### src/rtl/imem_boot_loader.sv
// imem_boot_loader
//   Boot-time controller that fills the instruction memory of the single-cycle
//   core from a byte-serial load stream, holding the core in reset while it
//   loads and releasing it once the whole image has been written.
//
//   Stream: 4-byte big-endian length N, then N big-endian 32-bit data words.
//
// Ports
//   clk           system clock, rising edge
//   reset_n       asynchronous active-low reset
//   start         one-cycle pulse, begins a session from IDLE/DONE/ERR
//   in_valid      load byte valid
//   in_data       load byte
//   in_ready      loader accepts a byte (transfer on in_valid && in_ready)
//   mem_we        instruction memory write enable, one pulse per word
//   mem_addr      word address of the write
//   mem_wdata     word to write
//   cpu_reset_n   active-low reset to the core, high only in DONE
//   busy          session in progress (LEN or LOAD)
//   done          last session completed successfully
//   error         last session aborted (length too large)
//   words_loaded  words written in the current or last session
module imem_boot_loader #(
  parameter int DEPTH = 8
) (
  input  logic             clk,
  input  logic             reset_n,
  input  logic             start,
  input  logic             in_valid,
  input  logic [7:0]       in_data,
  output logic             in_ready,
  output logic             mem_we,
  output logic [DEPTH-1:0] mem_addr,
  output logic [31:0]      mem_wdata,
  output logic             cpu_reset_n,
  output logic             busy,
  output logic             done,
  output logic             error,
  output logic [DEPTH:0]   words_loaded
);

  typedef enum logic [2:0] {
    S_IDLE,
    S_LEN,
    S_LOAD,
    S_DONE,
    S_ERR
  } state_t;

  // Largest legal length; 33 bits so the compare cannot overflow.
  localparam logic [32:0] CAP = 33'(1) << DEPTH;

  state_t           r_state;
  state_t           w_state_nxt;
  logic [1:0]       r_byte_cnt;
  logic [23:0]      r_shift;
  logic [DEPTH:0]   r_len;

  logic             w_fire;
  logic             w_word_done;
  logic [31:0]      w_word;
  logic [DEPTH:0]   w_words_inc;
  logic             w_last_write;
  logic             w_sess_start;
  logic             w_len_zero;
  logic             w_len_big;

  logic             w_in_ready_nxt;
  logic             w_busy_nxt;
  logic             w_done_nxt;
  logic             w_error_nxt;
  logic             w_cpu_rstn_nxt;

  assign w_fire       = in_valid & in_ready;
  assign w_word_done  = w_fire & (r_byte_cnt == 2'd3);
  // First three bytes sit in r_shift; the current byte completes the word.
  assign w_word       = {r_shift, in_data};
  assign w_words_inc  = words_loaded + 1'b1;
  assign w_last_write = (w_words_inc == r_len);
  assign w_len_zero   = (w_word == 32'd0);
  assign w_len_big    = ({1'b0, w_word} > CAP);
  assign w_sess_start = start &
                        ((r_state == S_IDLE) | (r_state == S_DONE) | (r_state == S_ERR));

  // State register plus status outputs, registered from the next state so
  // each status output lines up with the state it describes.
  always_ff @(posedge clk or negedge reset_n) begin
    if (!reset_n) begin
      r_state     <= S_IDLE;
      in_ready    <= 1'b0;
      busy        <= 1'b0;
      done        <= 1'b0;
      error       <= 1'b0;
      cpu_reset_n <= 1'b0;
    end else begin
      r_state     <= w_state_nxt;
      in_ready    <= w_in_ready_nxt;
      busy        <= w_busy_nxt;
      done        <= w_done_nxt;
      error       <= w_error_nxt;
      cpu_reset_n <= w_cpu_rstn_nxt;
    end
  end

  // Next-state logic.
  always_comb begin
    w_state_nxt = r_state;
    case (r_state)
      S_IDLE, S_DONE, S_ERR: begin
        if (start) w_state_nxt = S_LEN;
      end
      S_LEN: begin
        if (w_word_done) begin
          if (w_len_zero)     w_state_nxt = S_DONE;
          else if (w_len_big) w_state_nxt = S_ERR;
          else                w_state_nxt = S_LOAD;
        end
      end
      S_LOAD: begin
        if (w_word_done && w_last_write) w_state_nxt = S_DONE;
      end
      default: w_state_nxt = S_IDLE;
    endcase
  end

  // Output decode on the next state.
  always_comb begin
    w_in_ready_nxt = 1'b0;
    w_busy_nxt     = 1'b0;
    w_done_nxt     = 1'b0;
    w_error_nxt    = 1'b0;
    w_cpu_rstn_nxt = 1'b0;
    case (w_state_nxt)
      S_LEN, S_LOAD: begin
        w_in_ready_nxt = 1'b1;
        w_busy_nxt     = 1'b1;
      end
      S_DONE: begin
        w_done_nxt     = 1'b1;
        w_cpu_rstn_nxt = 1'b1;
      end
      S_ERR: begin
        w_error_nxt    = 1'b1;
      end
      default: ;
    endcase
  end

  // Byte assembly, length latch and memory write port.
  always_ff @(posedge clk or negedge reset_n) begin
    if (!reset_n) begin
      r_byte_cnt   <= '0;
      r_shift      <= '0;
      r_len        <= '0;
      mem_we       <= 1'b0;
      mem_addr     <= '0;
      mem_wdata    <= '0;
      words_loaded <= '0;
    end else begin
      mem_we <= 1'b0;
      if (w_sess_start) begin
        r_byte_cnt   <= '0;
        words_loaded <= '0;
      end else if (w_fire) begin
        r_byte_cnt <= r_byte_cnt + 2'd1;
        r_shift    <= {r_shift[15:0], in_data};
        if (w_word_done) begin
          if (r_state == S_LEN) begin
            // Only consumed when the length is legal, so DEPTH+1 bits suffice.
            r_len <= w_word[DEPTH:0];
          end else if (r_state == S_LOAD) begin
            mem_we       <= 1'b1;
            mem_addr     <= words_loaded[DEPTH-1:0];
            mem_wdata    <= w_word;
            words_loaded <= w_words_inc;
          end
        end
      end
    end
  end

endmodule

### config.mk
export PLATFORM = ihp-sg13g2
export DESIGN_NAME = imem_boot_loader
export DESIGN_NICKNAME = d
export VERILOG_FILES = /design/src/rtl/imem_boot_loader.sv
export SDC_FILE = /design/constraint.sdc
export NUM_CORES = 1
export LEC_CHECK = 0
export BUFFER_PORTS_ARGS = -buffer_cell sg13g2_buf_2
export CORE_ASPECT_RATIO = 0.6
export CORE_MARGIN = 20
export CORE_UTILIZATION = 45
export CTS_BUF_LIST = sg13g2_buf_8
export CTS_CLUSTER_DIAMETER = 30
export DETAILED_ROUTE_END_ITERATION = 16
export PLACE_DENSITY = 0.68
export SYNTH_ARGS = -nofsm -noshare
export SYNTH_HDL_FRONTEND = slang
export SYNTH_SLANG_ARGS = --single-unit
### constraint.sdc
create_clock -name clk -period 2.1 [get_ports clk]
set_clock_uncertainty 0.2 [all_clocks]
set_input_delay 0.21 -clock clk [delete_from_list [all_inputs] [get_ports clk]]
set_output_delay 0.21 -clock clk [all_outputs]
set_load 0.01 [all_outputs]
==> results.toml, run 1 <==
[outcome]
outcome = "finished with violations"
violations = "fanout limit"

[floorplan]
core_area_sq_mm = 0.0153
std_cell_rows = 25
initial_utilization_pct = 46.7
nWellTaps = 0
die_w_um = 203
boundaryPins = 67
design.die.area_sq_mm = 0.0279
die_y_um = 138

[worst_setup_path]
cp_cell_sequence = "dlygate4sd3_1 -> buf_2 -> nor4_1 -> nand2_1 -> nor4_1 -> a221oi_1 -> o21ai_1 -> nor2b_1"
required_ps = 2010
r2r_cells = 6
end_kind = "flip-flop"
cp_slowest_cell = "dlygate4sd3_1"
setup.worst_path.class = "in -> reg"
start_kind = "primary input"
cp_slowest_stage_delay_ps = 360
critical-path-top-delay-family = "simple AND/OR/NAND/NOR gates"
worstSetupPathDepth = 8
timing.critical_path.buf_inv = 2
crit_path_max_fanout = 4
cp.arrival_ps = 1640
cp_common_cell = "nor4_1"

[synthesis]
avgSynthCellArea_sq_um = 23.2
synth-xor-area-share_pct = 1.83
ys_ff_latch = 90
synth_compound_area_share_pct = 4.26
synth_area_sq_mm = 0.00715
synth_comb_area_leader = "multiplexers"
yosysSeqAreaShare_pct = 61.6
synthDistinctLibCells = 27
muxShareOfSynthArea_pct = 18.3
synth-simple-area-share_pct = 9.89
synth_warnings = 1
synthCells = 308
synth_nets = 320

[timing]
relSlewSlack_pct = 83.5
fin_crit_ps = 1730
finalHoldViolations = 0
fmax_ghz = 0.577
tns_ps = 0
rsz0062_at_grt = "false"
drv_fanout = 1
period_share_pct = 82.6
setup_violations = 0
drv_slew = 0
worst_slew_pin_slew_ps = 414
setup_slack_ps = 366

[cells_and_area]
antenna_cells = 0
drive_above_1_share_pct = 20.7
final_area_sq_mm = 0.00834
final_cell_mix = "dfrbpq_1 (90), mux2_1 (72), buf_2 (67), buf_1 (31), o21ai_1 (19)"
layout_commonest_cell = "dfrbpq_1"
multi_input_area_sq_mm = 0.00245
regArea_sq_mm = 0.00441
fin_util_pct = 54.4
areaGrowthSynthToFinish_pct = 16.5
fin_nets = 429
nFillCells = 830

[cts]
clk_pin_slew_ps = 30
cts_buffers = 17
post-cts-setup-buffers = 0
htreeDepth = 4
cts_max_path_buffers = 2
clockRootBuffer = "buf_8"
cts_tree = "built"
cts_resized = 0
insertion_delay_ps = 230
cts.hold.buffers_added = 7
clock-sinks = 90

[hold_path]
hp-class = "in -> reg"
hold_depth = 3

[detailed_routing]
metal2Wirelength_um = 6240
vias = 2644
drcViolationCount = 0
drtAntennaViolNets = 0
drt_pre_antenna_iters = 4
route.metal3.wl_um = 6540
finalWirelength_um = 12900
routedWlPerCell_um = 30.7
viasPerCell = 6.28
drt_iter0_drc = 129
wl_metal4_um = 131

[power_and_ir_drop]
peakVddDrop_mv = 7.38
power_density_mw_per_mm2 = 558
leakagePower_nw = 487
p_total_mw = 4.65

[global_route]
grt_max_degree = 17
first_global_vias = 2907
grt_antenna_before_repair = 0
grt-ovfl-total = 0
grt.total_usage_pct = 6.33
grt_pass1_wl_um = 19900

[placed_design]
dpl_cell_area_sq_mm = 0.00779
gp_congestion = 0.516
io_buffers = 66
dpl_worst_slack_ps = 357
dp_hpwl_um = 10000

[flow_run]
maxCapViolCount = 0
## registers in the layout, summed over array words and instances (netlist names)
name,cells
busy,1
done,1
error,1
mem_addr,8
mem_wdata,32
mem_we,1
r_byte_cnt,2
r_len,9
r_shift,24
r_state,2
words_loaded,9
## layer usage
layer   GRT usage, %  share of wire (%)  vias to the layer above
Metal2          13.9                 48                     1226
Metal4             0                1.0                        0
Metal1             -                  -                     1388
Metal5             0                  0                        -
Metal3          11.6                 51                       30
## cell families after synthesis
group / count (synthesis)
muxes: 72
buffers and inverters: 28
AOI/OAI and AO/OA: 33
and+or+nand+nor: 76
xor gates and xnor gates: 9
DFF: 90
## Yosys cell counts, drive strengths merged
cell / n / area share [%]
nand3b: 3 / 0.53
a21oi: 13 / 1.6
and2: 4 / 0.51
dfrbpq: 90 / 62
nor2: 12 / 1.2
nor3: 2 / 0.25
a221oi: 1 / 0.20
and3: 1 / 0.18
xnor2: 7 / 1.4
o21ai: 19 / 2.4
nand3: 7 / 0.89
nor4: 9 / 1.4
or3: 1 / 0.18
xor2: 2 / 0.41
buf: 17 / 3.3
nand2: 14 / 1.4
and4: 2 / 0.43
inv: 11 / 0.84
nor2b: 3 / 0.38
nand4: 10 / 1.5
or2: 1 / 0.13
mux2: 72 / 18
nand2b: 7 / 0.89
## where the power goes
group / internal, mW / switching, mW
sequential: 2.81 / 0.236
clock: 0.597 / 0.423
combinational: 0.362 / 0.223
total: 3.77 / 0.882
## per-stage QoR
step | hold slack (ps) | std cells
after floorplan | 87.7 | 308
after detailed placement | 77.0 | 391
after CTS | 13.2 | 421
final | 27.0 | 421
after global placement | 74.6 | 391
after global routing | 10.8 | 421
## worst paths after layout
check	startpoint	to	slack, ps
worst max-delay path	in_data[7]	done$_DFF_PN0_	370
worst min-delay path	start	error$_DFF_PN0_	30
worst max register to register	words_loaded[2]$_DFFE_PN0P_	done$_DFF_PN0_	400
worst min register to register	mem_addr[5]$_DFFE_PN0P_	mem_addr[5]$_DFFE_PN0P_	80
max in group asynchronous	reset_n	words_loaded[8]$_DFFE_PN0P_	1110
min in group asynchronous	reset_n	mem_wdata[21]$_DFFE_PN0P_	40
## tightest hold or removal path, stage by stage
cell    delay, ps
buf_2          70
nor4_1         40
or2_1         100
## layout make-up
class	instances	area share (%)
inverter	11	0.718
clock inverter	6	0.392
multi-input combinational	190	29.4
sequential	90	52.9
clock buffer	17	4.81
timing repair buffer	107	11.8
No activity file was read; power rests on OpenSTA's default activity.
==> run 2, diff against run 1 <==
==> constraint.sdc (replaced) <==
create_clock -name clk -period 1.72 [get_ports clk]
set_clock_uncertainty 0.2 [all_clocks]
set_input_delay 0.172 -clock clk [delete_from_list [all_inputs] [get_ports clk]]
set_output_delay 0.172 -clock clk [all_outputs]
set_load 0.01 [all_outputs]
==> results.toml, run 2 (synthesis results as in run 1) <==
[timing]
relSlewSlack_pct = 86.4
finalHoldViolations = 0
tns_ps = 0
drv_fanout = 1
fin_crit_ps = 1660
drv_slew = 0
setup_violations = 0
period_share_pct = 96.5
fmax_ghz = 0.602
worst_slew_pin_slew_ps = 342

[floorplan]
std_cell_rows = 25
boundaryPins = 67
die_w_um = 203
core_area_sq_mm = 0.0153
design.die.area_sq_mm = 0.0279
nWellTaps = 0
die_y_um = 138
initial_utilization_pct = 46.7

[worst_setup_path]
crit_path_max_fanout = 6
start_kind = "flip-flop"
end_kind = "flip-flop"
required_ps = 1620
cp.arrival_ps = 1560
setup.worst_path.class = "reg -> reg"

[detailed_routing]
routedWlPerCell_um = 29.5
viasPerCell = 6.04
drcViolationCount = 0
route.metal3.wl_um = 6700
finalWirelength_um = 12900
drt_iter0_drc = 149
drt_pre_antenna_iters = 4
wl_metal4_um = 97
drtAntennaViolNets = 0
metal2Wirelength_um = 6100
vias = 2647

[cts]
clockRootBuffer = "buf_8"
htreeDepth = 4
clock-sinks = 90
cts_tree = "built"
clk_pin_slew_ps = 30
insertion_delay_ps = 230
cts_max_path_buffers = 2
cts_buffers = 17

[cells_and_area]
multi_input_area_sq_mm = 0.00245
antenna_cells = 0
fin_nets = 446
areaGrowthSynthToFinish_pct = 19.0
regArea_sq_mm = 0.00441
final_cell_mix = "dfrbpq_1 (90), buf_2 (77), mux2_1 (72), buf_1 (34), o21ai_1 (19)"
top_regs = "mem_wdata (32), r_shift (24)"
drive_above_1_share_pct = 22.4
nFillCells = 793
fin_util_pct = 55.6
regMostFlops = "mem_wdata"
layout_commonest_cell = "dfrbpq_1"
largest_reg_flops = 32

[power_and_ir_drop]
p_comb_share_pct = 13.0
p_clk_share_pct = 21.8
leakagePower_nw = 484
peakVddDrop_mv = 8.75
p_sw_mw = 1.09
pwr-share-seq_pct = 65.2
p_sw_share_pct = 19.1
p_int_mw = 4.61
power_density_mw_per_mm2 = 669
p_total_mw = 5.70

[global_route]
grt-ovfl-total = 0
grt_max_degree = 17
grt_pass1_wl_um = 20000
first_global_vias = 2962
grt_antenna_before_repair = 0
grt.total_usage_pct = 6.35

[placed_design]
dp_hpwl_um = 10100
gp_congestion = 0.518
io_buffers = 66

[hold_path]
hp-class = "in -> reg"

[outcome]
violations = "fanout limit"
outcome = "finished with violations"

[flow_run]
maxCapViolCount = 0
## run 2: timing repair
action,CTS,global route
hold buffers,11,0
gates resized for setup,0,1
setup endpoints to repair,0,2
setup buffers,0,2
hold endpoints to repair,30,0
## run 2: through the flow
stage               std cells  hold WS (ps)  setup slack [ps]  area, sq um
floorplan                 308          67.6               178         7150
global placement          401          74.7               113         7880
detailed placement        402          76.3              49.1         7890
CTS                       436          20.9              49.9         8500
global route              438          72.7             -2.78         8520
finish                    438          44.6              59.4         8520
## run 2: routing by layer
| layer | vias to the layer above | part of all wire [%] | track usage [%] |
|---|---|---|---|
| Metal5 | - | 0.0078 | 0 |
| Metal4 | 2 | 0.75 | 0 |
| Metal3 | 25 | 52 | 12.0 |
| Metal2 | 1201 | 47 | 13.5 |
| Metal1 | 1419 | - | - |
## run 2: final timing paths
path	start	end	slack, ps	cells after the start
max	words_loaded[2]$_DFFE_PN0P_	done$_DFF_PN0_	60	7
min	in_valid	r_byte_cnt[0]$_DFFE_PN0P_	40	4
max reg2reg	words_loaded[2]$_DFFE_PN0P_	done$_DFF_PN0_	60	7
min reg2reg	mem_addr[0]$_DFFE_PN0P_	mem_addr[0]$_DFFE_PN0P_	80	2
max in group asynchronous	reset_n	mem_wdata[3]$_DFFE_PN0P_	410	5
min in group asynchronous	reset_n	mem_wdata[31]$_DFFE_PN0P_	360	2
## run 2: area by class of cell
class	instances	share of cell area, %
sequential	90	51.8
inverter	11	0.703
multi-input combinational	190	28.8
clock buffer	17	4.71
clock inverter	6	0.383
timing repair buffer	124	13.7
## run 2: power by group through the flow
stage | logic (mW) | registers, mW | clock network [mW]
CTS | 0.732 | 3.72 | 1.26
global placement | 0.699 | 3.74 | 0
detailed placement | 0.710 | 3.75 | 0
finish | 0.738 | 3.72 | 1.24
floorplan | 0.550 | 3.62 | 0
global route | 0.800 | 3.76 | 1.32
## run 2: worst max-delay path: stages, from the launching register on
cell and delay, ps:
dfrbpq_1 240, and4_2 260, and4_2 240, mux2_1 120
nand4_1 130, o21ai_1 130, buf_2 120, nor2b_1 90
==> run 3, diff against run 2 <==
==> constraint.sdc (replaced) <==
create_clock -name clk -period 1.85 [get_ports clk]
set_clock_uncertainty 0.2 [all_clocks]
set_input_delay 0.185 -clock clk [delete_from_list [all_inputs] [get_ports clk]]
set_output_delay 0.185 -clock clk [all_outputs]
set_load 0.01 [all_outputs]
==> results.toml, run 3 (synthesis results as in run 1) <==
[timing]
setup_slack_ps = 89.9
drv_fanout = 1
drv_slew = 0
finalHoldViolations = 0
rsz0062_at_grt = "false"
fmax_ghz = 0.568
tns_ps = 0
period_share_pct = 95.1
relSlewSlack_pct = 86.8
worst_slew_pin_slew_ps = 332
setup_violations = 0
hold_ws_ps = 2.80
fin_crit_ps = 1760

[flow_run]
maxCapViolCount = 0

[worst_setup_path]
r2r_slack_ps = 190
end_kind = "flip-flop"
required_ps = 1760
crit_path_start = "in_valid"
cp.arrival_ps = 1670
setup.worst_path.class = "in -> reg"
critical_path.endpoint = "mem_wdata[16]$_DFFE_PN0P_"
crit-reg2reg-launch = "words_loaded[2]$_DFFE_PN0P_"
crit_path_max_fanout = 8
r2r_end = "done$_DFF_PN0_"
r2r_cells = 8
start_kind = "primary input"

[cts]
cts_tree = "built"
cts_buffers = 17
clk_pin_slew_ps = 30
insertion_delay_ps = 230
clock-sinks = 90
cts_max_path_buffers = 2
clockRootBuffer = "buf_8"
htreeDepth = 4

[outcome]
violations = "fanout limit"
outcome = "finished with violations"

[cells_and_area]
areaGrowthSynthToFinish_pct = 17.6
final_cell_mix = "dfrbpq_1 (90), buf_2 (74), mux2_1 (72), buf_1 (31), o21ai_1 (19)"
regMostFlops = "mem_wdata"
fin_nets = 437
final_cells = 429
layout_commonest_cell = "dfrbpq_1"
top_regs = "mem_wdata (32), r_shift (24)"
fin_util_pct = 54.9
largest_reg_flops = 32
final_area_sq_mm = 0.00841
antenna_cells = 0
drive_above_1_share_pct = 21.7

[global_route]
grt_max_degree = 17
first_global_vias = 2843
grt_antenna_before_repair = 0
grt-ovfl-total = 0
grt.total_usage_pct = 6.20
grt_pass1_wl_um = 19600

[floorplan]
design.die.area_sq_mm = 0.0279
boundaryPins = 67
nWellTaps = 0
core_area_sq_mm = 0.0153
std_cell_rows = 25
initial_utilization_pct = 46.7
die_y_um = 138
die_w_um = 203

[detailed_routing]
vias = 2633
route.metal3.wl_um = 6590
drt_pre_antenna_iters = 4
top_layer = "Metal4"
drtAntennaViolNets = 0
finalWirelength_um = 12700
metal2Wirelength_um = 5950
routedWlPerCell_um = 29.5
drcViolationCount = 0
wl_metal4_um = 126
drt_iter0_drc = 139
viasPerCell = 6.14

[power_and_ir_drop]
p_total_mw = 5.28
power_density_mw_per_mm2 = 628
peakVddDrop_mv = 3.35
leakagePower_nw = 489

[hold_path]
hp-class = "in -> async"

[placed_design]
dpl_cell_area_sq_mm = 0.00780
dpl_worst_slack_ps = 147
gp_congestion = 0.515
io_buffers = 66
dp_cells = 395
dp_hpwl_um = 9730
-- run 3: changes by cell type in the layout (fill, tap and decap cells not counted), sizes merged --
cell,change
buf,-8
dlygate4sd3,-1
-- run 3: metal layers --
layer,track usage [%],up-vias
Metal2,13.5,1202
Metal1,-,1401
Metal3,11.5,30
Metal4,0,0
Metal5,0,-
-- run 3: how the worst min path moves through the flow --
stage | start | endpoint
floorplan | reset_n | busy$_DFF_PN0_
global placement | mem_addr[6]$_DFFE_PN0P_ | mem_addr[6]$_DFFE_PN0P_
detailed placement | mem_addr[5]$_DFFE_PN0P_ | mem_addr[5]$_DFFE_PN0P_
CTS | reset_n | mem_wdata[14]$_DFFE_PN0P_
global route | reset_n | mem_wdata[14]$_DFFE_PN0P_
finish | reset_n | mem_wdata[25]$_DFFE_PN0P_
-- run 3: final cells by class --
class	instances	area (sq um)
inverter	11	59.9
clock inverter	6	32.7
multi-input combinational	190	2450
sequential	90	4410
fill	801	6920
clock buffer	17	401
timing repair buffer	115	1060
-- run 3: power breakdown --
group          switching (mW)  internal, mW
Sequential              0.266          3.19
Clock                   0.484         0.678
Combinational           0.255         0.411
Total                    1.01          4.28
-- run 3: critical path: stages --
cell and delay (ps):
dlygate4sd3_1 350, buf_2 80, nand4_1 160, or3_2 300, buf_2 170, buf_1 120, buf_2 150, mux2_1 160
-- run 3: repair_timing --
item	in CTS	in global routing
gates resized for setup	0	4
hold buffers	10	0
endpoints found under the setup margin	0	18
setup buffers	0	1
hold endpoints to repair	24	0
